The PDK used here is ASAP7 with modified .lib files: the timing, capacitance and power values were changed, while the .lef, .gds and wire RC files are unchanged. All results below are for the modified .lib, and differ from what the original PDK gives.

<file path="config.mk">
export PLATFORM = asap7
export DESIGN_NAME = y_writer
export DESIGN_NICKNAME = d
export VERILOG_FILES = /design/src/rtl/y_writer.sv
export SDC_FILE = /design/constraint.sdc
export NUM_CORES = 2
export LEC_CHECK = 0
export BUFFER_PORTS_ARGS = -buffer_cell BUFx2_ASAP7_75t_R
export CAP_MARGIN = 40
export CORE_ASPECT_RATIO = 1.4
export CORE_MARGIN = 2.5
export CORE_UTILIZATION = 40
export CORNER = TC
export DETAILED_ROUTE_END_ITERATION = 12
export SKIP_CTS_REPAIR_TIMING = 1
export SLEW_MARGIN = 20
export SYNTH_ARGS = -nofsm -noshare
export SYNTH_HDL_FRONTEND = slang
export SYNTH_SLANG_ARGS = --single-unit
export TC_NLDM_LIB_FILES = /design/modified/asap7sc7p5t_AO_RVT_TT_nldm_211120.lib /design/modified/asap7sc7p5t_INVBUF_RVT_TT_nldm_220122.lib /design/modified/asap7sc7p5t_OA_RVT_TT_nldm_211120.lib /design/modified/asap7sc7p5t_SIMPLE_RVT_TT_nldm_211120.lib /design/modified/asap7sc7p5t_SEQ_RVT_TT_nldm_220123.lib
</file>
<file path="constraint.sdc">
# times in ps, capacitances in fF
create_clock -name clk -period 720 [get_ports clk]
set_input_delay 72 -clock clk [delete_from_list [all_inputs] [get_ports clk]]
set_output_delay 72 -clock clk [all_outputs]
set_load 2 [all_outputs]
</file>
<file path="src/rtl/y_writer.sv">
// -----------------------------------------------------------------------------
// y_writer
//
// Collects result values from the intermediator, converts each FloPoCo double
// to IEEE-754 on entry, buffers them in a small FIFO and streams them out as
// sequential 8-byte memory writes starting at a base address latched by
// `start`. A pass runs from `start` until `eof` has been seen and every
// buffered value has been issued, at which point `done` is raised.
//
// Ports
//   clk           clock, all state updates on the rising edge
//   rst           synchronous active-high reset
//   start         one-cycle pulse: latch base_addr, clear counters, enter RUN
//   base_addr     byte address of y[0]
//   push          value on `v` is valid this cycle
//   v             FloPoCo double {exc[1:0], sign, exp[10:0], frac[51:0]}
//   eof           one-cycle pulse: no further push in this pass
//   almost_full   registered back-pressure, occupancy >= AF_THRESHOLD
//   mem_req       write request valid (one cycle per entry)
//   mem_addr      write byte address
//   mem_data      IEEE-754 double to write
//   mem_stall     memory cannot accept a request this cycle
//   rows_written  number of requests issued this pass
//   done          pass complete, held until start or rst
//   overflow      sticky: a push was dropped this pass
// -----------------------------------------------------------------------------
module y_writer #(
  parameter int FIFO_DEPTH      = 16,
  parameter int LOG2_FIFO_DEPTH = 4,
  parameter int AF_THRESHOLD    = 12,
  parameter int ADDR_WIDTH      = 48
) (
  input  logic                  clk,
  input  logic                  rst,
  input  logic                  start,
  input  logic [ADDR_WIDTH-1:0] base_addr,
  input  logic                  push,
  input  logic [65:0]           v,
  input  logic                  eof,
  output logic                  almost_full,
  output logic                  mem_req,
  output logic [ADDR_WIDTH-1:0] mem_addr,
  output logic [63:0]           mem_data,
  input  logic                  mem_stall,
  output logic [31:0]           rows_written,
  output logic                  done,
  output logic                  overflow
);

  typedef enum logic [1:0] {
    IDLE  = 2'd0,
    RUN   = 2'd1,
    FLUSH = 2'd2,
    DONE  = 2'd3
  } state_t;

  localparam logic [LOG2_FIFO_DEPTH-1:0] PTR_ONE  = LOG2_FIFO_DEPTH'(1);
  localparam logic [LOG2_FIFO_DEPTH:0]   CNT_ONE  = (LOG2_FIFO_DEPTH + 1)'(1);
  localparam logic [LOG2_FIFO_DEPTH:0]   CNT_FULL = (LOG2_FIFO_DEPTH + 1)'(FIFO_DEPTH);
  localparam logic [LOG2_FIFO_DEPTH:0]   CNT_AF   = (LOG2_FIFO_DEPTH + 1)'(AF_THRESHOLD);

  state_t                     state;
  logic [63:0]                fifo_mem [FIFO_DEPTH];
  logic [LOG2_FIFO_DEPTH-1:0] wr_ptr;
  logic [LOG2_FIFO_DEPTH-1:0] rd_ptr;
  logic [LOG2_FIFO_DEPTH:0]   count;
  logic [LOG2_FIFO_DEPTH:0]   count_next;
  logic [ADDR_WIDTH-1:0]      base_q;
  // Entries popped this pass; drives the address of the request being formed,
  // one cycle ahead of rows_written which counts requests already presented.
  logic [31:0]                pop_cnt;

  logic fifo_empty;
  logic fifo_full;
  logic push_ok;
  logic push_drop;
  logic pop;

  // FloPoCo exception field selects zero / normal / infinity / NaN.
  function automatic logic [63:0] to_ieee(input logic [65:0] f);
    logic [63:0] r;
    case (f[65:64])
      2'b00:   r = {f[63], 63'b0};
      2'b01:   r = f[63:0];
      2'b10:   r = {f[63], 11'h7FF, 52'b0};
      default: r = 64'h7FF8_0000_0000_0000;
    endcase
    return r;
  endfunction

  // Full is judged on pre-pop occupancy, so a push at full is dropped even if
  // a pop frees a slot in the same cycle.
  assign fifo_empty = (count == '0);
  assign fifo_full  = (count == CNT_FULL);
  assign push_ok    = push && (state == RUN) && !fifo_full;
  assign push_drop  = push && !push_ok;
  assign pop        = !fifo_empty && !mem_stall;

  // NOTE: every always_comb output gets a default first so no path leaves it
  // unassigned, which would otherwise infer a latch.
  always_comb begin
    count_next = count;
    case ({push_ok, pop})
      2'b10:   count_next = count + CNT_ONE;
      2'b01:   count_next = count - CNT_ONE;
      default: count_next = count;
    endcase
  end

  // NOTE: the storage array has no reset; the pointers and count define which
  // entries are valid, so clearing them is enough and keeps this a plain RAM.
  always_ff @(posedge clk) begin
    if (push_ok) begin
      fifo_mem[wr_ptr] <= to_ieee(v);
    end
  end

  // NOTE: sequential state uses non-blocking assignments only, so every
  // register samples the pre-edge values regardless of statement order.
  always_ff @(posedge clk) begin
    if (rst) begin
      state        <= IDLE;
      wr_ptr       <= '0;
      rd_ptr       <= '0;
      count        <= '0;
      base_q       <= '0;
      pop_cnt      <= '0;
      mem_req      <= 1'b0;
      mem_addr     <= '0;
      mem_data     <= '0;
      rows_written <= '0;
      done         <= 1'b0;
      overflow     <= 1'b0;
      almost_full  <= 1'b0;
    end else begin
      count       <= count_next;
      almost_full <= (count_next >= CNT_AF);

      if (push_ok) begin
        wr_ptr <= wr_ptr + PTR_ONE;
      end

      // Output register: a request is presented for exactly one cycle.
      mem_req <= pop;
      if (pop) begin
        rd_ptr   <= rd_ptr + PTR_ONE;
        mem_data <= fifo_mem[rd_ptr];
        mem_addr <= base_q + ADDR_WIDTH'({pop_cnt, 3'b000});
        pop_cnt  <= pop_cnt + 32'd1;
      end

      if (mem_req) begin
        rows_written <= rows_written + 32'd1;
      end

      if (push_drop) begin
        overflow <= 1'b1;
      end

      case (state)
        RUN: begin
          if (eof) begin
            state <= FLUSH;
          end
        end
        FLUSH: begin
          // Finished once nothing is buffered and the last request has left
          // the output register.
          if (fifo_empty && !mem_req) begin
            state <= DONE;
            done  <= 1'b1;
          end
        end
        default: ;
      endcase

      // A new pass overrides everything above; buffered data is kept.
      if (start) begin
        state        <= RUN;
        base_q       <= base_addr;
        pop_cnt      <= '0;
        rows_written <= '0;
        done         <= 1'b0;
        overflow     <= 1'b0;
      end
    end
  end

endmodule

</file>
<file path="asap7_excerpts/config.mk">
# Excerpt of asap7/config.mk
# A value set with ?= is a default, which the design's own settings replace.
export DONT_USE_CELLS          = *x1p*_ASAP7* *xp*_ASAP7*
export DONT_USE_CELLS          += SDF* ICG*
export PLACE_DENSITY ?= 0.60
export MIN_ROUTING_LAYER       ?= M2
export MIN_CLK_ROUTING_LAYER   ?= M4
export MAX_ROUTING_LAYER       ?= M7
</file>
<file path="asap7_excerpts/tech.lef">
# Excerpt of asap7/lef/asap7_tech_1x_201209.lef
LAYER M1
  TYPE ROUTING ;
  DIRECTION VERTICAL ;
  PITCH 0.036 ;
  WIDTH 0.018 ;
END M1
LAYER M2
  TYPE ROUTING ;
  DIRECTION HORIZONTAL ;
  WIDTH 0.018 ;
  PITCH 0.045 0.036 ;
END M2
LAYER M3
  TYPE ROUTING ;
  DIRECTION VERTICAL ;
  PITCH 0.036 ;
  WIDTH 0.018 ;
END M3
LAYER M4
  TYPE ROUTING ;
  DIRECTION HORIZONTAL ;
  PITCH 0.048 ;
  WIDTH 0.024 ;
END M4
LAYER M5
  TYPE ROUTING ;
  DIRECTION VERTICAL ;
  PITCH 0.048 ;
  WIDTH 0.024 ;
END M5
LAYER M6
  TYPE ROUTING ;
  DIRECTION HORIZONTAL ;
  PITCH 0.064 ;
  WIDTH 0.032 ;
END M6
LAYER M7
  TYPE ROUTING ;
  DIRECTION VERTICAL ;
  PITCH 0.064 ;
  WIDTH 0.032 ;
  TYPE ROUTING ;
  DIRECTION VERTICAL ;
END M7
# Excerpt of asap7/lef/asap7sc7p5t_28_R_1x_220121a.lef
SITE asap7sc7p5t
  CLASS CORE ;
  SIZE 0.054 BY 0.270 ;
END asap7sc7p5t
</file>
<file path="asap7_excerpts/setRC.tcl">
# Excerpt of asap7/setRC.tcl
# kohm/um and fF/um, for estimates until the routed wires are extracted.
set_layer_rc -layer M2 -resistance 4.62311E-02 -capacitance 1.84542E-01
set_layer_rc -layer M3 -resistance 3.63251E-02 -capacitance 1.53955E-01
set_layer_rc -layer M4 -resistance 2.03083E-02 -capacitance 1.89434E-01
set_layer_rc -layer M5 -resistance 1.93005E-02 -capacitance 1.71593E-01
set_layer_rc -layer M6 -resistance 1.18619E-02 -capacitance 1.76146E-01
set_layer_rc -layer M7 -resistance 1.25311E-02 -capacitance 1.47030E-01
set_wire_rc -signal -resistance 3.23151E-02 -capacitance 1.73323E-01
set_wire_rc -clock -resistance 5.13971E-02 -capacitance 1.44549E-01
</file>
<file path="asap7_excerpts/modified/cells.lib">
/* modified .lib (not the original values) */
/* An excerpt, not the whole library; the values are the modified ones that the flow read. It holds,
   for a selection of cell families, the type with the most total area after synthesis. It also
   covers part of the worst setup path after synthesis. Delay tables are given for some arcs of that
   path, cut to the rows and columns near its slews and loads. Of an arc's conditions, only those
   that set its delay on the path are kept. Further tables are examples, with their first few index
   points only. Units and nominal conditions, the same in each file, are given once. Everything else
   is left out. */
/* /design/modified/asap7sc7p5t_AO_RVT_TT_nldm_211120.lib (modified) */
library (asap7sc7p5t_AO_RVT_TT_nldm_211120) {
  delay_model : table_lookup;
  capacitive_load_unit (1,ff);
  leakage_power_unit : "1pW";
  time_unit : "1ps";
  voltage_unit : "1V";
  nom_voltage : 0.7;
  lu_table_template (delay_template_7x7_x1) {
    variable_1 : input_net_transition;
    variable_2 : total_output_net_capacitance;
  }
  power_lut_template (power_template_7x7_x1) {
    variable_1 : input_transition_time;
    variable_2 : total_output_net_capacitance;
  }
  cell (AO21x1_ASAP7_75t_R) {
    area : 0.08748;
    leakage_power () {
      value : 52.1732;
    }
    pin (Y) {
      direction : output;
      function : "(A1 * A2) + (B)";
      max_capacitance : 46.08;
      timing () {
        related_pin : "A1";
        timing_sense : positive_unate;
        timing_type : combinational;
        cell_rise (delay_template_7x7_x1) {
          index_1 ("5, 10");
          index_2 ("0.72, 1.44, 2.88");
          values ( \
            "10.2654, 12.2802, 15.9414", \
            "10.9475, 12.9613, 16.6191" \
          );
        }
      }
      internal_power () {
        related_pin : "B";
        when : "(!A1 * !A2)";
        rise_power (power_template_7x7_x1) {
          index_1 ("5, 10");
          index_2 ("0.72, 1.44");
          values ( \
            "0.131394, 0.136664", \
            "0.125986, 0.130958" \
          );
        }
      }
    }
    pin (A1) {
      direction : input;
      capacitance : 0.383657;
      rise_capacitance : 0.383657;
      fall_capacitance : 0.377761;
    }
    pin (A2) {
      direction : input;
      capacitance : 0.393314;
      rise_capacitance : 0.393314;
      fall_capacitance : 0.393031;
    }
    pin (B) {
      direction : input;
      capacitance : 0.393809;
      rise_capacitance : 0.389512;
      fall_capacitance : 0.393809;
    }
  }
}
/* /design/modified/asap7sc7p5t_INVBUF_RVT_TT_nldm_220122.lib (modified) */
library (asap7sc7p5t_INVBUF_RVT_TT_nldm_211120) {
  lu_table_template (delay_template_7x7_x1) {
    variable_1 : input_net_transition;
    variable_2 : total_output_net_capacitance;
  }
  power_lut_template (power_template_7x7_x1) {
    variable_1 : input_transition_time;
    variable_2 : total_output_net_capacitance;
  }
  cell (BUFx2_ASAP7_75t_R) {
    area : 0.0729;
    leakage_power () {
      value : 92.7697;
    }
    pin (Y) {
      direction : output;
      function : "A";
      max_capacitance : 92.16;
      internal_power () {
        related_pin : "A";
        rise_power (power_template_7x7_x1) {
          index_1 ("5, 10, 20");
          index_2 ("1.44, 2.88");
          values ( \
            "0.15989, 0.167536", \
            "0.156536, 0.163547", \
            "0.149556, 0.154032" \
          );
        }
      }
    }
    pin (A) {
      direction : input;
      capacitance : 0.373995;
      rise_capacitance : 0.373995;
      fall_capacitance : 0.373961;
    }
  }
  cell (BUFx3_ASAP7_75t_R) {
    area : 0.08748;
    pin (Y) {
      direction : output;
      function : "A";
      max_capacitance : 92.16;
      timing () {
        related_pin : "A";
        timing_sense : positive_unate;
        timing_type : combinational;
        cell_fall (delay_template_7x7_x1) {
          index_1 ("10, 20");
          index_2 ("2.88, 5.76");
          values ( \
            "18.7154, 22.1345", \
            "22.0551, 25.4552" \
          );
        }
      }
    }
    pin (A) {
      direction : input;
      capacitance : 0.440713;
      rise_capacitance : 0.440713;
      fall_capacitance : 0.440696;
    }
  }
  cell (INVx1_ASAP7_75t_R) {
    area : 0.04374;
    leakage_power () {
      value : 20.4635;
    }
    pin (Y) {
      direction : output;
      function : "!A";
      max_capacitance : 46.08;
      timing () {
        related_pin : "A";
        timing_sense : negative_unate;
        timing_type : combinational;
        cell_rise (delay_template_7x7_x1) {
          index_1 ("5, 10, 20");
          index_2 ("0.72, 1.44");
          values ( \
            "5.80201, 8.26665", \
            "7.30746, 9.75736", \
            "9.73829, 12.8256" \
          );
        }
      }
    }
    pin (A) {
      direction : input;
      capacitance : 0.489743;
      rise_capacitance : 0.489743;
      fall_capacitance : 0.489521;
    }
  }
}
/* /design/modified/asap7sc7p5t_OA_RVT_TT_nldm_211120.lib (modified) */
library (asap7sc7p5t_OA_RVT_TT_nldm_211120) {
  lu_table_template (delay_template_7x7_x1) {
    variable_1 : input_net_transition;
    variable_2 : total_output_net_capacitance;
  }
  cell (OA211x2_ASAP7_75t_R) {
    area : 0.11664;
    leakage_power () {
      value : 90.3142;
    }
    pin (Y) {
      direction : output;
      function : "(A1 * B * C) + (A2 * B * C)";
      max_capacitance : 92.16;
      timing () {
        related_pin : "A1";
        timing_sense : positive_unate;
        timing_type : combinational;
        cell_rise (delay_template_7x7_x1) {
          index_1 ("5, 10, 20");
          index_2 ("1.44, 2.88, 5.76");
          values ( \
            "27.3517, 31.7045, 38.9721", \
            "28.8166, 33.175, 40.4339", \
            "32.0346, 36.3771, 43.6147" \
          );
        }
      }
    }
    pin (A1) {
      direction : input;
      capacitance : 0.351426;
      rise_capacitance : 0.347849;
      fall_capacitance : 0.351426;
    }
    pin (A2) {
      direction : input;
      capacitance : 0.372174;
      rise_capacitance : 0.371989;
      fall_capacitance : 0.372174;
    }
    pin (B) {
      direction : input;
      capacitance : 0.283545;
      rise_capacitance : 0.283545;
      fall_capacitance : 0.279035;
    }
    pin (C) {
      direction : input;
      capacitance : 0.291207;
      rise_capacitance : 0.291207;
      fall_capacitance : 0.285016;
    }
  }
}
/* /design/modified/asap7sc7p5t_SIMPLE_RVT_TT_nldm_211120.lib (modified) */
library (asap7sc7p5t_SIMPLE_RVT_TT_nldm_211120) {
  lu_table_template (delay_template_7x7_x1) {
    variable_1 : input_net_transition;
    variable_2 : total_output_net_capacitance;
  }
  cell (AND2x2_ASAP7_75t_R) {
    area : 0.08748;
    leakage_power () {
      value : 100.357;
    }
    pin (Y) {
      direction : output;
      function : "(A * B)";
      max_capacitance : 92.16;
      timing () {
        related_pin : "B";
        timing_sense : positive_unate;
        timing_type : combinational;
        cell_rise (delay_template_7x7_x1) {
          index_1 ("5, 10, 20");
          index_2 ("1.44, 2.88, 5.76");
          values ( \
            "12.7957, 15.1798, 19.3331", \
            "13.8877, 16.2673, 20.4058", \
            "15.8995, 18.2615, 22.4123" \
          );
        }
      }
    }
    pin (A) {
      direction : input;
      capacitance : 0.362494;
      rise_capacitance : 0.362494;
      fall_capacitance : 0.352577;
    }
    pin (B) {
      direction : input;
      capacitance : 0.394741;
      rise_capacitance : 0.394519;
      fall_capacitance : 0.394741;
    }
  }
  cell (MAJx2_ASAP7_75t_R) {
    area : 0.13122;
    leakage_power () {
      value : 116.018;
    }
    pin (Y) {
      direction : output;
      function : "(A * B) + (A * C) + (B * C)";
      max_capacitance : 92.16;
      timing () {
        related_pin : "A";
        timing_sense : positive_unate;
        timing_type : combinational;
        cell_rise (delay_template_7x7_x1) {
          index_1 ("5, 10, 20");
          index_2 ("1.44, 2.88, 5.76");
          values ( \
            "21.1523, 24.9057, 31.2787", \
            "22.5922, 26.3381, 32.7108", \
            "25.7495, 29.4808, 35.8528" \
          );
        }
      }
    }
    pin (A) {
      direction : input;
      capacitance : 0.555785;
      rise_capacitance : 0.555446;
      fall_capacitance : 0.555785;
    }
    pin (B) {
      direction : input;
      capacitance : 1.04877;
      rise_capacitance : 1.04046;
      fall_capacitance : 1.04877;
    }
    pin (C) {
      direction : input;
      capacitance : 0.891879;
      rise_capacitance : 0.891879;
      fall_capacitance : 0.891106;
    }
  }
  cell (NAND2x1_ASAP7_75t_R) {
    area : 0.08748;
    leakage_power () {
      value : 60.2154;
    }
    pin (Y) {
      direction : output;
      function : "(!A) + (!B)";
      max_capacitance : 46.08;
      timing () {
        related_pin : "A";
        timing_sense : negative_unate;
        timing_type : combinational;
        cell_rise (delay_template_7x7_x1) {
          index_1 ("5, 10, 20");
          index_2 ("0.72, 1.44, 2.88");
          values ( \
            "7.1602, 9.2055, 13.1947", \
            "8.34382, 10.4563, 14.4322", \
            "10.868, 12.9406, 16.9658" \
          );
        }
      }
    }
    pin (A) {
      direction : input;
      capacitance : 0.980281;
      rise_capacitance : 0.980281;
      fall_capacitance : 0.944431;
    }
    pin (B) {
      direction : input;
      capacitance : 0.980428;
      rise_capacitance : 0.978955;
      fall_capacitance : 0.980428;
    }
  }
  cell (NOR2x1_ASAP7_75t_R) {
    area : 0.08748;
    leakage_power () {
      value : 32.0045;
    }
    pin (Y) {
      direction : output;
      function : "(!A * !B)";
      max_capacitance : 46.08;
      timing () {
        related_pin : "A";
        timing_sense : negative_unate;
        timing_type : combinational;
        cell_rise (delay_template_7x7_x1) {
          index_1 ("5, 10");
          index_2 ("0.72, 1.44, 2.88");
          values ( \
            "8.07165, 10.5117, 15.3186", \
            "9.37932, 11.8386, 16.6705" \
          );
        }
      }
    }
    pin (A) {
      direction : input;
      capacitance : 0.801088;
      rise_capacitance : 0.770994;
      fall_capacitance : 0.801088;
    }
    pin (B) {
      direction : input;
      capacitance : 0.813744;
      rise_capacitance : 0.813744;
      fall_capacitance : 0.811768;
    }
  }
  cell (OR3x1_ASAP7_75t_R) {
    area : 0.08748;
    leakage_power () {
      value : 50.3811;
    }
    pin (Y) {
      direction : output;
      function : "(A) + (B) + (C)";
      max_capacitance : 46.08;
    }
    pin (A) {
      direction : input;
      capacitance : 0.425886;
      rise_capacitance : 0.425886;
      fall_capacitance : 0.424377;
    }
    pin (B) {
      direction : input;
      capacitance : 0.398205;
      rise_capacitance : 0.390055;
      fall_capacitance : 0.398205;
    }
    pin (C) {
      direction : input;
      capacitance : 0.398411;
      rise_capacitance : 0.389501;
      fall_capacitance : 0.398411;
    }
  }
  cell (OR4x1_ASAP7_75t_R) {
    area : 0.10206;
    pin (Y) {
      direction : output;
      function : "(A) + (B) + (C) + (D)";
      max_capacitance : 46.08;
      timing () {
        related_pin : "D";
        timing_sense : positive_unate;
        timing_type : combinational;
        cell_fall (delay_template_7x7_x1) {
          index_1 ("10, 20, 40");
          index_2 ("1.44, 2.88, 5.76");
          values ( \
            "43.4125, 50.2743, 61.7687", \
            "45.3732, 52.2343, 63.7214", \
            "48.9095, 55.7359, 67.2195" \
          );
        }
      }
    }
    pin (A) {
      direction : input;
      capacitance : 0.429246;
      rise_capacitance : 0.429246;
      fall_capacitance : 0.426599;
    }
    pin (B) {
      direction : input;
      capacitance : 0.397336;
      rise_capacitance : 0.389573;
      fall_capacitance : 0.397336;
    }
    pin (C) {
      direction : input;
      capacitance : 0.394399;
      rise_capacitance : 0.386661;
      fall_capacitance : 0.394399;
    }
    pin (D) {
      direction : input;
      capacitance : 0.408407;
      rise_capacitance : 0.39945;
      fall_capacitance : 0.408407;
    }
  }
  cell (XNOR2x2_ASAP7_75t_R) {
    area : 0.16038;
    leakage_power () {
      value : 120.634;
    }
    pin (Y) {
      direction : output;
      function : "(A * B) + (!A * !B)";
      max_capacitance : 92.16;
    }
    pin (A) {
      direction : input;
      capacitance : 0.84621;
      rise_capacitance : 0.842502;
      fall_capacitance : 0.84621;
    }
    pin (B) {
      direction : input;
      capacitance : 0.818103;
      rise_capacitance : 0.818103;
      fall_capacitance : 0.72712;
    }
  }
  cell (XOR2x2_ASAP7_75t_R) {
    area : 0.16038;
    pin (Y) {
      direction : output;
      function : "(A * !B) + (!A * B)";
      max_capacitance : 92.16;
      timing () {
        related_pin : "B";
        timing_sense : negative_unate;
        timing_type : combinational;
        when : "A";
        cell_rise (delay_template_7x7_x1) {
          index_1 ("10, 20");
          index_2 ("1.44, 2.88, 5.76");
          values ( \
            "37.3596, 41.4914, 48.5654", \
            "41.1359, 45.2672, 52.3622" \
          );
        }
      }
    }
    pin (A) {
      direction : input;
      capacitance : 0.801128;
      rise_capacitance : 0.730058;
      fall_capacitance : 0.801128;
    }
    pin (B) {
      direction : input;
      capacitance : 0.845667;
      rise_capacitance : 0.845667;
      fall_capacitance : 0.838973;
    }
  }
}
/* /design/modified/asap7sc7p5t_SEQ_RVT_TT_nldm_220123.lib (modified) */
library (asap7sc7p5t_SEQ_RVT_TT_nldm_220123) {
  lu_table_template (delay_template_7x7) {
    variable_1 : input_net_transition;
    variable_2 : total_output_net_capacitance;
  }
  power_lut_template (passive_power_template_7x1) {
    variable_1 : input_transition_time;
  }
  cell (DFFHQNx1_ASAP7_75t_R) {
    area : 0.2916;
    leakage_power () {
      value : 170.005;
    }
    pin (QN) {
      direction : output;
      function : "IQN";
      max_capacitance : 46.08;
      timing () {
        related_pin : "CLK";
        timing_sense : non_unate;
        timing_type : rising_edge;
        cell_fall (delay_template_7x7) {
          index_1 ("5, 10");
          index_2 ("0.72, 1.44, 2.88");
          values ( \
            "34.5013, 38.4781, 44.7981", \
            "35.8228, 39.7985, 46.1192" \
          );
        }
      }
    }
    pin (CLK) {
      direction : input;
      capacitance : 0.493725;
      rise_capacitance : 0.493446;
      fall_capacitance : 0.493725;
      internal_power () {
        when : "(!D * !QN)";
        fall_power (passive_power_template_7x1) {
          index_1 ("5, 10");
          values ( \
            "0.4935, 0.490548" \
          );
        }
      }
    }
    pin (D) {
      direction : input;
      capacitance : 0.581175;
      rise_capacitance : 0.581175;
      fall_capacitance : 0.577934;
    }
    ff (IQN,IQNN) {
      clocked_on : "CLK";
      next_state : "!D";
    }
  }
}
</file>
# results with the modified .lib
# --- After elaboration in Yosys (flattened, before gate mapping) ---
# Memory sizes are Yosys's and may differ from the RTL's. A register that Yosys moved wholly into a read port is not among the register bits.
# Cells that the tools add are included.
classes:
  add_sub_neg: 7
  magnitude_cmp: 1
  eq_ne: 11
  n_mux: 9
  n_reduce_logical: 18
op_table:
  columns: ["cell", "n"]
  rows:
  - ["$pmux 64 s3", 1]
  - ["$add 32x1->32 const B", 2]
  - ["$mux 64", 1]
  - ["$add 48x35->48", 1]
  - ["$pmux 5 s2", 1]
  - ["$add 4x1->4 const B", 2]
  - ["$eq 2x1->1 const B", 3]
  - ["$eq 2x2->1 const B", 3]
  - ["$ne 3x3->1 const B", 2]
  - ["$reduce_and 3->1", 2]
  - ["$add 5x1->5 const B", 1]
  - ["$eq 5x5->1 const B", 1]
  - ["$ge 5x4->1 const B", 1]
  - ["$logic_and 1x1->1", 5]
  - ["$logic_not 1->1", 5]
  - ["$logic_not 5->1", 1]
  - ["$sub 5x1->5 const B", 1]
  - ["$mux 2", 2]
  - ["$ne 2x2->1 const B", 2]
  - ["$pmux 2 s2", 1]
  - ["$mux 1", 3]
  - ["$reduce_bool 3->1", 1]
  - ["$logic_not 2->1", 1]
  - ["$reduce_and 2->1", 1]
  - ["other kinds (2)", 2]
word_totals:
  ff_bits: 179
  mem_bits_rw: 1024
  elab_cells: 60
  mem_count: 1
mem_list:
  columns: ["memory", "words", "word_bits", "rd", "rd_clocked_by_memory_dff", "write_ports", "line", "rtl"]
  rows:
  - ["fifo_mem", 16, 64, 1, 1, 1, "63", "logic [63:0] fifo_mem [FIFO_DEPTH];"]

# --- Logic depth before layout (Yosys ltp) ---
logic_depth:
  ltp_word: 6
  ltp_mapped: 13
  mapped_depth_nobuf: 11

# --- Worst setup path before layout ---
# Ideal clock, no wire load.
synth_timing:
  path_kind: "reg-to-reg"
  startpoint: "register pop_cnt[0]"
  endpoint: "register pop_cnt[31]"
  arrival_ps: 423.1
  setup_slack_ps: 287.7
  path_stages_with_launch: 11
  period_less_slack_ps: 432.3
  path_cell_list: "DFFHQNx1 -> BUFx3 -> OR2x2 -> OR5x1 -> OR4x1 -> OR4x1 -> OR4x1 -> OR4x1 -> OR2x2 -> XOR2x2 -> AND2x2"
synth_via:
  elab_chain_cells: 1
synth_rtl:
  columns: ["element", "line", "rtl"]
  rows:
  - ["start, declared", "71", "logic [31:0] pop_cnt;"]
  - ["start signal, assigned", "149", "pop_cnt <= pop_cnt + 32'd1;"]
  - ["$add 32x1->32", "149", null]
# No other way between the ends.
# A chain may end at the register's enable or synchronous reset.

# --- Cells and area after synthesis, for the excerpt's cell types ---
synth_cells_by_type:
  columns: ["cell", "n", "area_um2"]
  rows:
  - ["DFFHQNx1", 1267, 369.457]
  - ["BUFx2", 1874, 136.615]
  - ["AO21x1", 967, 84.593]
  - ["OA211x2", 674, 78.615]
  - ["NAND2x1", 810, 70.859]
  - ["NOR2x1", 408, 35.692]
  - ["AND2x2", 395, 34.555]
  - ["INVx1", 659, 28.825]
  - ["OR3x1", 281, 24.582]
  - ["XNOR2x2", 57, 9.142]
  - ["XOR2x2", 38, 6.094]
  - ["MAJx2", 33, 4.330]
  - ["OR4x1", 25, 2.552]
  - ["BUFx3", 4, 0.350]
  - ["types not in the excerpt (20)", 767, 77.361]
  - ["total", 8259, 963.621]

# --- Cell delays on the worst setup path before layout ---
# Ideal clock, no wire load.
synth_launch:
  path_kind: "reg-to-reg"
  launch_clock_arrival_ps: 0.0
synth_path_arcs:
  columns: ["cell", "pins", "edge_in_out", "input_slew_ps", "load_cap_fF", "arc_delay_ps", "t_out_ps"]
  rows:
  - ["DFFHQNx1", "CLK to QN", "rise to fall", 0.0, 0.44, 31.6, 31.6]
  - ["BUFx3", "A to Y", "fall to fall", 12.4, 4.03, 20.9, 52.5]
  - ["OR2x2", "A to Y", "fall to fall", 12.5, 0.74, 24.6, 77.1]
  - ["OR5x1", "D to Y", "fall to fall", 9.4, 2.95, 60.1, 137.2]
  - ["OR4x1", "B to Y", "fall to fall", 33.3, 3.25, 54.8, 192.0]
  - ["OR4x1", "D to Y", "fall to fall", 32.4, 2.74, 53.7, 245.8]
  - ["OR4x1", "D to Y", "fall to fall", 29.0, 2.74, 53.1, 298.9]
  - ["OR4x1", "D to Y", "fall to fall", 29.0, 1.76, 48.5, 347.4]
  - ["OR2x2", "B to Y", "fall to fall", 22.2, 1.24, 28.6, 376.0]
  - ["XOR2x2", "B to Y", "fall to rise", 11.3, 0.39, 34.8, 410.8]
  - ["AND2x2", "B to Y", "rise to rise", 9.1, 0.58, 12.3, 423.1]
synth_path_end:
  arrival_ps: 423.1
  t_required_ps: 710.8
  setup_slack_ps: 287.7

# results with the modified .lib
==> summary.txt <==
Run status
  • Status: finished, final reports clean

CTS
  • CTS tree: done
  • Longest Clk Path Bufs: 3
  • CTS root buffer: BUFx16f
  • H-tree depth: 3
  • Skew-Pair Late Insertion Delay: 84 ps
  • Clock slew at reported path FFs: 13 ps
  • Num Clock Sinks: 1,267
  • Total CTS buffers: 93

Drt
  • Vias/cell: 8.20
  • DRC: 0
  • Vias: 60,999
  • M2 WL: 9220 µm
  • Iter 0 DRT Violations: 1,363
  • Post-route ant nets: 0
  • First-pass DRT Iterations: 4
  • Total length of routed M3 wires: 10,900 µm
  • DR WL/cell: 3.07 µm
  • WL final: 22,800 µm
  • M4 wire length: 2360 µm

Pwr
  • Sequential Power Share: 37.3%
  • Gate power share: 30.2%
  • Sw Share: 28.8%
  • Peak VDD IR: 2.81 mV
  • Clock network power share: 32.5%
  • Net load switching power: 1.77 mW
  • Leakage: 583 nW
  • Cell internal pwr: 4.39 mW
  • Cell Pwr Density: 6650 nW/µm²
  • Total power: 6.16 mW

Logic synthesis
  • Synth cell types: 34
  • Post-Syn Area: 964 µm²
  • Synth Instances: 8,259
  • Post-synthesis net count: 8,381
  • Synthesized flop and latch total: 1,267
  • Post-synth ARST share: 0%
  • Synth top area cells: DFFHQNx1 38%, BUFx2 14%, AO21x1 8.8%
  • Cell taking the most area after synthesis: DFFHQNx1
  • Primary FF master, synth: DFFHQNx1
  • Synth warn: 1
  • Synthesized area per cell: 0.117 µm²
  • Sequential area share after synthesis: 38.3%
  • Post-synth top area share: 38.3%

Cells and area
  • Commonest non-fill, non-tap cells in the layout: 1,263 x DFFHQNx1, 967 x AO21x1, 810 x NAND2x1
  • Fill count: 11,070
  • Number of diodes: 0
  • Share of layout cells above drive strength 1: 31.2%
  • Final core utilization: 38.7%
  • Area Overhead vs Synth: -3.80%
  • Post-layout net count: 6,956
  • Commonest non-fill, non-tap cell in the layout: DFFHQNx1
  • Final Non-Filler Cells: 7,441

Setup path
  • Worst Path Required: 793 ps
  • Crit. End Element: flip-flop
  • Crit Path Class: reg2reg
  • Crit path arrival time: 595 ps
  • Top fanout value on the critical path: 80
  • R2R Setup Slk: 199 ps
  • Critical path launch point type: flip-flop

Floorplanning
  • Placeable core region: 2390 µm²
  • Die Wd: 46.5 µm
  • # rows: 214
  • Num ports: 268
  • Full die area: 2930 µm²
  • Die height: 63.1 µm
  • Starting Density: 40.3%

Timing
  • Pins over their slew limit: 0
  • # setup viols final: 0
  • Final min period: 521 ps
  • Final worst path period share: 72.4%
  • Final worst slack: 199 ps
  • RSZ-0062 raised after global routing: no
  • Setup tns final: 0 ps
  • Fin. Hold Viols: 0
  • Transition time at the pin with the least slew margin: 303 ps
  • Clk_skew: 8.79 ps
  • Worst rel slew slack: 5.40%
  • Achievable Freq: 1920 MHz

Global route
  • Vias in the first global route: 52,681
  • Global Route Usage Sum: 8.98%
  • Largest net degree at the start of global routing: 135
  • First-pass GRT wire length: 32,800 µm
  • Grt ovf: 0

Place
  • GP Congestion: 0.551
  • Placed cells: 7,263
  • Post-detail-place hpwl: 13,300 µm
  • Port buffer count: 267
  • Placement Setup Slack: 250 ps

Job
  • Maxcap violations: 0

Min path
  • Hold Path Class: in2reg
-- final timing paths --
path                                                start                        end  cells after the start
worst max-delay path               rd_ptr[0]$_SDFFE_PP0P_  mem_data[44]$_SDFFE_PP0P_                      8
worst min-delay path                                  eof      state[1]$_SDFFE_PP0P_                      3
worst max register to register     rd_ptr[0]$_SDFFE_PP0P_  mem_data[44]$_SDFFE_PP0P_                      8
worst min register to register  mem_addr[39]$_SDFFE_PP0P_  mem_addr[39]$_SDFFE_PP0P_                      2
-- cell usage after synthesis (all sizes together), types with 4 or more instances --
library cell,instances
BUF,1878
DFFHQN,1267
AO21,967
NAND2,810
OA211,674
INV,659
NOR2,408
AND2,395
OA21,382
OR3,281
AND3,217
XNOR2,57
AOI21,55
OR2,47
XOR2,38
MAJ,33
OR4,25
OAI21,18
OR5,12
AND4,9
AO221,4
OAI22,4
-- registers in the layout (all words and copies together), names as in the netlist --
name,count
mem_data,64
rows_written,32
pop_cnt,32
mem_addr,48
rd_ptr,4
wr_ptr,4
count,5
fifo_mem,1024
mem_req,1
done,1
overflow,1
almost_full,1
state,2
base_q,48
-- per-stage QoR --
stage / hold slack, ps / cell area [µm²]
finish: 15.7 / 927
global route: 5.83 / 927
CTS: -2.64 / 923
detailed placement: 42.4 / 876
global placement: 41.9 / 871
floorplan: 40.1 / 964
-- worst max-delay path: stages (launching register included) --
cell and delay [ps]:
DFFHQNx3 86, BUFx6f 51, BUFx6f 46, BUFx16f 39, OA211x2 84, AO21x1 14
OA211x2 32, OR3x1 29, OA211x2 37
-- layer usage --
metal | vias to the layer above | GRT usage [%] | share of wire [%]
M3 | 3448 | 18.2 | 48
M4 | 278 | 2.32 | 10
M7 | - | 0 | 0
M6 | 0 | 0 | 0
M5 | 0 | 1.31 | 1.6
M2 | 34356 | 21.6 | 40
M1 | 22917 | - | -
-- logic make-up (layout without fill, tap and decap cells) --
family,Yosys count,after routing,synth area share [%]
AO/OA/AOI/OAI,2114,2114,22.2
XOR/XNOR,95,95,1.58
adder cells (fa/ha/maj),35,35,0.492
buffers and inverters,2537,1183,17.2
flip-flops,1267,1267,38.3
AND/OR/NAND/NOR,2211,2211,20.2
-- power groups by stage --
stage                     combinational (mW)  sequential, mW  clock [mW]
after floorplan                         1.77            2.31           0
after global placement                  1.83            2.35           0
after detailed placement                1.84            2.35           0
after CTS                               1.85            2.30        2.01
after global routing                    1.95            2.31        2.08
final                                   1.86            2.30        2.00
-- layout make-up --
class | instances | area, µm² | share of cell area, %
Multi-Input combinational cell | 4455 | 428 | 46.2
Timing Repair Buffer | 358 | 37.7 | 4.07
Inverter | 659 | 29.0 | 3.13
Clock inverter | 64 | 5.39 | 0.582
Tap cell | 536 | 15.6 | 1.69
Sequential cell | 1267 | 370 | 39.9
Clock buffer | 102 | 41.4 | 4.46
Power figures use the tool's default switching activity.
